<file path="config.mk">
export PLATFORM = ihp-sg13g2
export DESIGN_NAME = pic_priority_resolver
export DESIGN_NICKNAME = d
export VERILOG_FILES = /design/src/rtl/pic_priority_resolver.sv
export SDC_FILE = /design/constraint.sdc
export NUM_CORES = 1
export LEC_CHECK = 0
export ABC_AREA = 1
export BUFFER_PORTS_ARGS = -buffer_cell sg13g2_buf_2
export CORE_UTILIZATION = 45
export DETAILED_ROUTE_END_ITERATION = 16
export GPL_TIMING_DRIVEN = 0
export PLACE_DENSITY = 0.74
export SLEW_MARGIN = 30
export SYNTH_ARGS = -nofsm -noshare
export SYNTH_HDL_FRONTEND = slang
export SYNTH_SLANG_ARGS = --single-unit
</file>
<file path="constraint.sdc">
create_clock -name i_clk -period 4.4 [get_ports i_clk]
set_input_delay 0.44 -clock i_clk [delete_from_list [all_inputs] [get_ports i_clk]]
set_output_delay 0.44 -clock i_clk [all_outputs]
set_load 0.02 [all_outputs]
</file>
<file path="src/rtl/pic_priority_resolver.sv">
// 8259A-style interrupt request/in-service engine: IRR latching, fully nested
// priority resolution, two-pulse INTA acknowledge, EOI and priority rotation.
module pic_priority_resolver (
  input  logic       i_clk,
  input  logic       i_rst_n,
  input  logic [7:0] i_ir,
  input  logic       i_ltim,
  input  logic [7:0] i_imr,
  input  logic       i_aeoi,
  input  logic       i_rot_aeoi,
  input  logic       i_inta_pulse,
  input  logic       i_eoi_ns,
  input  logic       i_eoi_sp,
  input  logic       i_eoi_rot,
  input  logic       i_set_prio,
  input  logic [2:0] i_cmd_level,
  output logic       o_int,
  output logic [7:0] o_irr,
  output logic [7:0] o_isr,
  output logic [2:0] o_vec_level,
  output logic       o_vec_valid
);

  typedef enum logic [1:0] {
    ST_IDLE = 2'd0,
    ST_ACK1 = 2'd1,
    ST_ACK2 = 2'd2
  } state_t;

  state_t     r_state;
  state_t     w_state_nxt;

  logic [7:0] r_irr;
  logic [7:0] r_isr;
  logic [7:0] r_ir_q;
  logic [2:0] r_low_prio;
  logic [2:0] r_sel;
  logic       r_spur;
  logic       r_int;
  logic       r_vec_valid;
  logic [2:0] r_vec_level;

  logic [3:0] w_cand;
  logic [3:0] w_cur;
  logic       w_pending;
  logic       w_ack1;
  logic       w_ack2;
  logic       w_int_allow;
  logic [7:0] w_ack_mask;
  logic [7:0] w_aeoi_clr;
  logic [7:0] w_eoi_clr;
  logic       w_eoi_rot_vld;
  logic [2:0] w_eoi_rot_lvl;
  logic [2:0] w_low_prio_nxt;
  logic [7:0] w_irr_nxt;
  logic [7:0] w_isr_nxt;

  // Rank 0 is the highest priority level, i.e. the one just after low_prio.
  function automatic logic [2:0] f_rank(input logic [2:0] lvl, input logic [2:0] lp);
    return lvl - lp - 3'd1;
  endfunction

  // Returns {found, level} of the highest-priority set bit.
  function automatic logic [3:0] f_highest(input logic [7:0] vec, input logic [2:0] lp);
    logic [3:0] res;
    logic [2:0] idx;
    res = 4'd0;
    for (int k = 7; k >= 0; k--) begin
      idx = lp + 3'd1 + k[2:0];
      if (vec[idx]) begin
        res = {1'b1, idx};
      end else begin
        res = res;
      end
    end
    return res;
  endfunction

  assign w_cand    = f_highest(r_irr & ~i_imr, r_low_prio);
  assign w_cur     = f_highest(r_isr, r_low_prio);
  assign w_pending = w_cand[3] &&
                     (!w_cur[3] || (f_rank(w_cand[2:0], r_low_prio) < f_rank(w_cur[2:0], r_low_prio)));

  // State register.
  always_ff @(posedge i_clk) begin
    if (!i_rst_n) begin
      r_state <= ST_IDLE;
    end else begin
      r_state <= w_state_nxt;
    end
  end

  // Next-state logic; INTA seen in ACK2 is dropped.
  always_comb begin
    w_state_nxt = r_state;
    case (r_state)
      ST_IDLE: w_state_nxt = i_inta_pulse ? ST_ACK1 : ST_IDLE;
      ST_ACK1: w_state_nxt = i_inta_pulse ? ST_ACK2 : ST_ACK1;
      ST_ACK2: w_state_nxt = ST_IDLE;
      default: w_state_nxt = ST_IDLE;
    endcase
  end

  // FSM output decode: acknowledge strobes and INT enable.
  always_comb begin
    w_ack1      = 1'b0;
    w_ack2      = 1'b0;
    w_int_allow = 1'b0;
    case (r_state)
      ST_IDLE: begin
        w_ack1      = i_inta_pulse;
        w_int_allow = !i_inta_pulse;
      end
      ST_ACK1: w_ack2 = i_inta_pulse;
      ST_ACK2: w_ack2 = 1'b0;
      default: w_ack2 = 1'b0;
    endcase
  end

  // EOI target comes from the pre-update ISR; rotation writers ranked SET_PRIO > EOI > AEOI.
  always_comb begin
    w_ack_mask    = (w_ack1 && w_pending) ? (8'd1 << w_cand[2:0]) : 8'd0;
    w_aeoi_clr    = (w_ack2 && i_aeoi && !r_spur) ? (8'd1 << r_sel) : 8'd0;
    w_eoi_clr     = 8'd0;
    w_eoi_rot_vld = 1'b0;
    w_eoi_rot_lvl = 3'd0;
    if (i_eoi_sp) begin
      w_eoi_clr     = 8'd1 << i_cmd_level;
      w_eoi_rot_vld = i_eoi_rot;
      w_eoi_rot_lvl = i_cmd_level;
    end else if (i_eoi_ns && w_cur[3]) begin
      w_eoi_clr     = 8'd1 << w_cur[2:0];
      w_eoi_rot_vld = i_eoi_rot;
      w_eoi_rot_lvl = w_cur[2:0];
    end else begin
      w_eoi_clr     = 8'd0;
    end

    if (i_set_prio) begin
      w_low_prio_nxt = i_cmd_level;
    end else if (w_eoi_rot_vld) begin
      w_low_prio_nxt = w_eoi_rot_lvl;
    end else if (w_ack2 && i_aeoi && i_rot_aeoi && !r_spur) begin
      w_low_prio_nxt = r_sel;
    end else begin
      w_low_prio_nxt = r_low_prio;
    end

    if (i_ltim) begin
      w_irr_nxt = i_ir & ~w_ack_mask;
    end else begin
      w_irr_nxt = (r_irr | (i_ir & ~r_ir_q)) & ~w_ack_mask;
    end
    w_isr_nxt = (r_isr & ~(w_eoi_clr | w_aeoi_clr)) | w_ack_mask;
  end

  // Datapath and registered outputs.
  always_ff @(posedge i_clk) begin
    if (!i_rst_n) begin
      r_irr       <= 8'd0;
      r_isr       <= 8'd0;
      r_ir_q      <= 8'd0;
      r_low_prio  <= 3'd7;
      r_sel       <= 3'd0;
      r_spur      <= 1'b0;
      r_int       <= 1'b0;
      r_vec_valid <= 1'b0;
      r_vec_level <= 3'd0;
    end else begin
      r_irr       <= w_irr_nxt;
      r_isr       <= w_isr_nxt;
      r_ir_q      <= i_ir;
      r_low_prio  <= w_low_prio_nxt;
      r_int       <= w_pending && w_int_allow;
      r_vec_valid <= w_ack2;
      if (w_ack1) begin
        r_sel  <= w_pending ? w_cand[2:0] : 3'd7;
        r_spur <= !w_pending;
      end else begin
        r_sel  <= r_sel;
        r_spur <= r_spur;
      end
      if (w_ack2) begin
        r_vec_level <= r_sel;
      end else begin
        r_vec_level <= r_vec_level;
      end
    end
  end

  assign o_int       = r_int;
  assign o_irr       = r_irr;
  assign o_isr       = r_isr;
  assign o_vec_level = r_vec_level;
  assign o_vec_valid = r_vec_valid;

endmodule

</file>
==> run summary, run 1 <==
worst path cell trace: buf_16, buf_1, xnor2_1, buf_8, buf_1, nand2_2, o21ai_1, nor2_1, nor2_2, inv_2, o21ai_1, a21oi_1, nand2b_1, a21oi_2, inv_2, nor2_2, nor2b_2, nor2_2, nor2b_2, nand2_2, nand2_2, buf_1, nand4_1, nor2b_1
share of cells above drive strength 1: 0.175
Avg WL per Cell: 21.8 um
status: finished, final reports clean
CP Capture Type: flop
area of the mapped netlist: 6000 um2
initial antenna violation count: 0
setup TNS: 0 ns
Core Footprint: 13100 um2
Die Wd: 150 um
clock sinks: 38
FMAX: 311 MHz
Synth top cells by count: nand2_1 (95), nand3_1 (57), nor2_1 (57)
number of synthesized register bits: 38
Congestion Overflow GR: 0
worst stage delay on the critical path: 0.42 ns
CTS clk-pin slew, worst paths: 0.04 ns
PostCTS Resize Cnt: 0
antenna viol nets, final: 0
Rel. slew slack: 0.830
Placer Congestion: 0.490
CTS tree: done
Area growth syn-to-layout: 15.4%
PD cells: 200 nW/um2
total wire length: 13500 um
Final setup viols: 0
Synth Warn #: 1
crit path launch: r_low_prio[0]$_SDFFE_PN1P_
Syn Inst Count: 510
Hold WS: 0.315 ns
via count: 3645
first-pass GRT wire length: 21700 um
post-synthesis sequential area ratio: 0.310
main flop type after synthesis: dfrbpq_1
GRT Total Usage: 0.0838
io pins: 50
CTS Hold Bufs: 0
synth top area cells: dfrbpq_1 (31%), nand2_1 (11%), nand3_1 (8.6%)
most common cell in the netlist: nand2_1
Min-Delay Startpoint: r_state[0]$_SDFF_PN0_
MaxCap Viol Count: 0
DRC: 0
post-route cell area: 6930 um2
Detailed Routing Iterations Pass 1: 4
share of the synthesized area in the top cell type: 0.310
Placed Area: 6770 um2
pins over their fanout limit: 0
RSZ-0062 raised after global routing: false
die area: 22600 um2
Initial DRC Count: 343
H-tree Lvls: 3
startpoint types: flop
Via density: 5.90
Worst path top cell family by delay: simple AND/OR/NAND/NOR gates
Final Cycle Share: 0.730
diodes inserted: 0
CTS Buffer Depth: 2
Slew Limit Fails: 0
port bufs: 45
post-synth top area cell: dfrbpq_1
total chip power: 1380 uW
setup repair bufs after CTS: 0
Critical R2R Launch: r_low_prio[0]$_SDFFE_PN1P_
Die Ht: 150 um
root buffer cell: buf_4
Final min period: 3.21 ns
Clock Latency Late Sink: 0.23 ns
clk_skew: 0.00575 ns
Final Hold Fails: 0
kind of critical path: reg2reg
vias in the first global route: 3528
CP max-delay cell: xnor2_1
Post-Syn Area per Cell: 11.8 um2
Final nets: 647
fillcell total: 818
Tap Count: 0
worst path bufs/invs: 7
Initial Util: 0.459
VDD IR max: 1890 uV
worst-path maximum fanout: 8
largest net degree at the start of global routing: 10
Tightest Pin Transition: 0.425 ns
CP required: 4.52 ns
distinct cell type count after synthesis: 33
Hold/Removal Path Class: reg2reg
DP Wirelength: 11400 um
Cell Rows: 30
Inserted Clock Buffers: 9
CP arrival: 3.33 ns
Leakage Power: 0.406 uW
-- registers in the layout, summed over array words and instances (netlist names) --
name and count:
r_state 2, o_int 1, o_irr 8, o_vec_level 3
r_ir_q 8, r_spur 1, o_isr 8, r_sel 3
r_low_prio 3, o_vec_valid 1
-- stage by stage --
stage | util | instances | worst slack, ns
2_1_floorplan | - | 547 | 2.36
3_3_place_gp | 0.511 | 592 | 1.82
3_5_place_dp | 0.518 | 605 | 1.29
4_1_cts | 0.529 | 616 | 1.26
5_1_grt | 0.530 | 618 | 0.781
6_report | 0.530 | 618 | 1.19
-- layout by cell type (no fill, tap or decap), types with 9 or more instances in the layout --
master	n
nand4_1	27
nand3_1	57
a22oi_1	10
nor2_1	57
o21ai_1	30
dfrbpq_1	38
nor2_2	9
nand2_1	95
nor2b_1	11
buf_2	46
inv_1	52
buf_1	26
nand2_2	21
a21oi_1	44
tiehi	38
buf_4	14
-- cells by family (layout without fill, tap and decap cells) --
family | Yosys count | after routing | synth area share
other | 1 | 38 | 0.00121
buffers and inverters | 77 | 148 | 0.100
AND/OR/NAND/NOR | 294 | 294 | 0.421
flip-flops | 38 | 38 | 0.310
AO/OA/AOI/OAI | 92 | 92 | 0.149
XOR/XNOR | 8 | 8 | 0.0193
-- report_power, final --
group | total, uW | internal [uW] | switching (uW)
registers | 542 | 522 | 20.7
clock network | 154 | 76.2 | 77.7
logic | 688 | 241 | 447
-- cell type report --
| class | count | area, um2 | share of cell area |
|---|---|---|---|
| Multi-Input combinational cell | 394 | 3530 | 0.510 |
| Clock inverter | 2 | 10.9 | 0.00157 |
| Tie cell | 38 | 276 | 0.0398 |
| Timing Repair Buffer | 60 | 517 | 0.0746 |
| Buffer | 21 | 278 | 0.0401 |
| Clock buffer | 9 | 131 | 0.0189 |
| Sequential cell | 38 | 1860 | 0.269 |
| Inverter | 56 | 323 | 0.0466 |
-- layer usage --
layer   share of wire  wire [um]  track usage
Metal4          0.076       1020      0.00448
Metal5              0          0            0
Metal2           0.54       7330        0.232
Metal3           0.38       5150        0.113
-- final timing paths --
kind | cells after the start | slack [ns] | endpoint
worst max register to register | 24 | 1.19 | o_irr[3]$_SDFF_PN0_
worst min register to register | 1 | 0.31 | o_int$_SDFF_PN0_
worst max-delay path | 24 | 1.19 | o_irr[3]$_SDFF_PN0_
worst min-delay path | 1 | 0.31 | o_int$_SDFF_PN0_
Note: power is estimated with default switching activity, not from simulation.
==> run 2: changes to the inputs <==
PLACE_DENSITY = 0.76   (was 0.74)
clock period = 2.8 ns   (was 4.4 ns; I/O delays follow)
==> run 2 against run 1 <==
Combinational power grew 70%. Critical path depth grew 4. Die area is the same. Utilization grew 1.8 points. Via count grew 3.6%. Final cell count grew 2.1%. Power grew 64%. Critical endpoint is now o_isr[0]$_SDFF_PN0_. Largest cell class unchanged. Highest routed layer unchanged.
==> run summary, run 2 (same netlist as run 1, synthesis figures left out) <==
status: finished, final reports clean
pre-CTS setup slack: -0.381 ns
Cell Rows: 30
Tightest Pin Transition: 0.380 ns
CTS Hold Bufs: 0
post-placement cell count: 607
CP arrival: 2.69 ns
most common cell after layout, fill and taps aside: nand2_1
vias in the first global route: 3596
kind of critical path: reg2reg
initial antenna violation count: 0
crit-path most repeated cell: nand2_2
VDD IR max: 7060 uV
DRC: 0
first-pass GRT wire length: 21900 um
H-tree Lvls: 3
GR Util Metal3: 0.115
Die Ht: 150 um
Rel. slew slack: 0.848
Final WS setup: 0.207 ns
io pins: 50
Critical R2R Launch: r_low_prio[1]$_SDFFE_PN1P_
crit path launch: r_low_prio[1]$_SDFFE_PN1P_
antenna viol nets, final: 0
Hold/Removal Path Class: in2reg
Congestion Overflow GR: 0
CP Capture Type: flop
Final min period: 2.59 ns
total chip power: 2270 uW
GRT Total Usage: 0.0847
Final Cycle Share: 0.926
startpoint types: flop
Metal2 Usage GRT: 0.235
Area growth syn-to-layout: 19.3%
root buffer cell: buf_4
pins over their fanout limit: 0
Initial DRC Count: 316
worst-path maximum fanout: 8
WL Metal4: 932 um
CTS clk-pin slew, worst paths: 0.04 ns
Metal4 Track Usage GR: 0.00306
Die Wd: 150 um
CTS tree: done
CP max-delay cell: dfrbpq_1
Metal3 wire length: 5150 um
Leakage Power: 0.392 uW
CTS Buffer Depth: 2
gr busiest metal: Metal2
DP Wirelength: 11400 um
Placer Congestion: 0.510
Detailed Routing Iterations Pass 1: 4
worst stage delay on the critical path: 0.18 ns
Clock Latency Late Sink: 0.22 ns
total wire length: 14100 um
Final nets: 660
port bufs: 45
most frequent cells in the layout: nand2_1 (89), nand3_1 (57), buf_2 (54), nor2_1 (53), inv_1 (51)
Initial Util: 0.459
die area: 22600 um2
diodes inserted: 0
clock sinks: 38
via count: 3778
Inserted Clock Buffers: 9
Slew Limit Fails: 0
CP required: 2.89 ns
Final Hold Fails: 0
Core Footprint: 13100 um2
non-filler instance count after layout: 631
reg2reg setup slack: 0.21 ns
Avg WL per Cell: 22.3 um
largest net degree at the start of global routing: 9
Min-Delay Startpoint: i_ir[1]
MaxCap Viol Count: 0
PD cells: 317 nW/um2
FMAX: 386 MHz
Final setup viols: 0
share of cells above drive strength 1: 0.216
clk_skew: 0.00288 ns
Routed Metal2 length: 7970 um
Via density: 5.99
Tap Count: 0
run 2: final cells by class:
class | instances | area [um2]
Clock buffer | 9 | 131
Buffer | 21 | 278
Fill cell | 823 | 5900
Clock inverter | 2 | 10.9
Timing Repair Buffer | 73 | 697
Tie cell | 38 | 276
Multi-Input combinational cell | 394 | 3580
Inverter | 56 | 325
Sequential cell | 38 | 1860
run 2: metrics by stage:
| step | hold slack (ns) | setup TNS [ns] | utilization | instance area (um2) |
|---|---|---|---|---|
| after CTS | 0.203 | 0 | 0.536 | 7000 |
| final | 0.210 | 0 | 0.548 | 7160 |
| after detailed placement | 0.324 | -6.13 | 0.520 | 6790 |
| after global routing | 0.190 | -0.0120 | 0.548 | 7160 |
| after global placement | 0.294 | 0 | 0.511 | 6680 |
| after floorplan | 0.275 | 0 | - | 6270 |
run 2: worst paths after layout:
kind	end	cells after the start
worst min-delay path	r_ir_q[1]$_SDFF_PN0_	3
worst max register to register	o_isr[0]$_SDFF_PN0_	28
worst max-delay path	o_isr[0]$_SDFF_PN0_	28
worst min register to register	o_int$_SDFF_PN0_	1
run 2: per-layer routing:
| metal | up-vias | share of wire |
|---|---|---|
| Metal2 | 1703 | 0.57 |
| Metal5 | - | 0 |
| Metal3 | 143 | 0.37 |
| Metal1 | 1932 | - |
| Metal4 | 0 | 0.066 |
run 2: timing repair:
action,in CTS,in global routing
setup buffers,6,7
gates resized for setup,8,25
endpoints found under the setup margin,21,21
pin swaps,3,7
run 2: power by group:
group | internal, uW | switching, uW
Sequential | 820 | 33.2
Clock | 120 | 122
Combinational | 432 | 743
Total | 1370 | 898
run 2: worst max-delay path: cells and delay by family (launching register included):
family                 cells  cell delay [ns]
AND/OR/NAND/NOR           16             1.01
buffers and inverters      8             0.83
AO/OA/AOI/OAI              4             0.43
flip-flops                 1             0.18
==> run 3: changes to the inputs <==
CELL_PAD_IN_SITES_DETAIL_PLACEMENT = 1   (was default)
CELL_PAD_IN_SITES_GLOBAL_PLACEMENT = 2   (was default)
CORE_UTILIZATION = 32   (was 45)
PLACE_DENSITY = 0.87   (was 0.76)
==> run 3 against run 2 <==
Hold slack got worse by 0.014 ns. Worst setup slack improved by 0.0013 ns. Combinational power is 6% higher. Sequential share of layout area fell by 0.43 points. Clock skew is 0.0025 ns higher. Final cell count grew 1.7%. Largest cell class unchanged. Largest power group unchanged.
==> run summary, run 3 (same netlist as run 1, synthesis figures left out) <==
status: finished, final reports clean
CP max-delay cell: dfrbpq_2
CP arrival: 2.69 ns
largest net degree at the start of global routing: 9
Cell Rows: 35
Final Cycle Share: 0.926
Rel. slew slack: 0.841
CP required: 2.90 ns
clock sinks: 38
vias in the first global route: 3856
Detailed Routing Iterations Pass 1: 4
diodes inserted: 0
VDD IR max: 7200 uV
H-tree Lvls: 3
Via density: 5.81
kind of critical path: reg2reg
CTS clk-pin slew, worst paths: 0.04 ns
post-route cell area: 7280 um2
worst-path maximum fanout: 8
Core Footprint: 18000 um2
Area growth syn-to-layout: 21.3%
antenna viol nets, final: 0
Inserted Clock Buffers: 9
CP Capture Type: flop
total wire length: 16100 um
DP Wirelength: 13300 um
Tightest Pin Transition: 0.398 ns
clk_skew: 0.00541 ns
crit-path most repeated cell: nand2_2
Final setup viols: 0
CTS Buffer Depth: 2
Initial DRC Count: 238
startpoint types: flop
worst stage delay on the critical path: 0.20 ns
Final nets: 671
Congestion Overflow GR: 0
first-pass GRT wire length: 25400 um
PD cells: 323 nW/um2
initial antenna violation count: 0
Slew Limit Fails: 0
Placed Area: 6780 um2
Avg WL per Cell: 25.0 um
die area: 29600 um2
share of cells above drive strength 1: 0.213
Final min period: 2.59 ns
Initial Util: 0.333
Leakage Power: 0.636 uW
pins over their fanout limit: 0
root buffer cell: buf_4
via count: 3733
Final Hold Fails: 0
MaxCap Viol Count: 0
FMAX: 386 MHz
port bufs: 45
Hold/Removal Path Class: in2reg
Die Wd: 172 um
GRT Total Usage: 0.0755
Die Ht: 172 um
CTS tree: done
DRC: 0
most common cell after layout, fill and taps aside: nand2_1
Clock Latency Late Sink: 0.23 ns
CTS Hold Bufs: 0
io pins: 50
Tap Count: 0
total chip power: 2350 uW
Placer Congestion: 0.485
most frequent cells in the layout: nand2_1 (89), nand3_1 (57), nor2_1 (55), buf_2 (54), inv_1 (51)
-- run 3: cell count changes in the layout (fill, tap and decap cells not counted), sizes merged --
cell  previous run  this run
buf            103       114
-- run 3: through the flow --
step | instances | util | TNS [ns] | worst slack [ns] | hold slack (ns)
global route | 642 | 0.404 | -0.00654 | -0.00308 | 0.174
global placement | 592 | 0.370 | 0 | 0.118 | 0.292
finish | 642 | 0.404 | 0 | 0.208 | 0.196
floorplan | 547 | - | 0 | 0.756 | 0.275
detailed placement | 606 | 0.376 | -8.15 | -0.494 | 0.313
CTS | 629 | 0.392 | 0 | 0.00766 | 0.186
-- run 3: critical path, delay by kind of cell (launching register included) --
| family | cells | cell delay [ns] |
|---|---|---|
| buffers and inverters | 10 | 0.96 |
| DFF | 1 | 0.20 |
| and+or+nand+nor | 15 | 0.96 |
| AOI/OAI and AO/OA | 3 | 0.32 |
-- run 3: worst paths after layout --
kind              slack (ns)  cells after the start                   to                  startpoint
setup / recovery        0.21                     28  o_isr[4]$_SDFF_PN0_  r_low_prio[0]$_SDFFE_PN1P_
hold / removal          0.20                      2     o_int$_SDFF_PN0_                i_inta_pulse
setup reg to reg        0.21                     28  o_isr[4]$_SDFF_PN0_  r_low_prio[0]$_SDFFE_PN1P_
hold reg to reg         0.32                      1     o_int$_SDFF_PN0_       r_state[0]$_SDFF_PN0_
-- run 3: timing repair --
action	CTS	global route
setup buffers	12	13
setup endpoints to repair	21	21
resized for setup	9	22
pin swaps	4	11
-- run 3: report_power, final --
group	switching [uW]	total, uW	internal (uW)
Clock	127	248	120
Sequential	36.6	857	820
Combinational	765	1240	479
-- run 3: cell type report --
type                    count  area (um2)
repair buffers             84         809
clock buffers               9         131
clock inverters             2        10.9
inverters                  56         325
plain buffers              21         287
flip-flops and latches     38        1860
fillers                  1418       10800
tie cells                  38         276
multi-input cells         394        3580
-- run 3: per-layer routing --
| layer | wire [um] | part of all wire | track usage |
|---|---|---|---|
| Metal3 | 6040 | 0.38 | 0.103 |
| Metal4 | 970 | 0.060 | 0.00107 |
| Metal5 | 0 | 0 | 0 |
| Metal2 | 9070 | 0.56 | 0.209 |
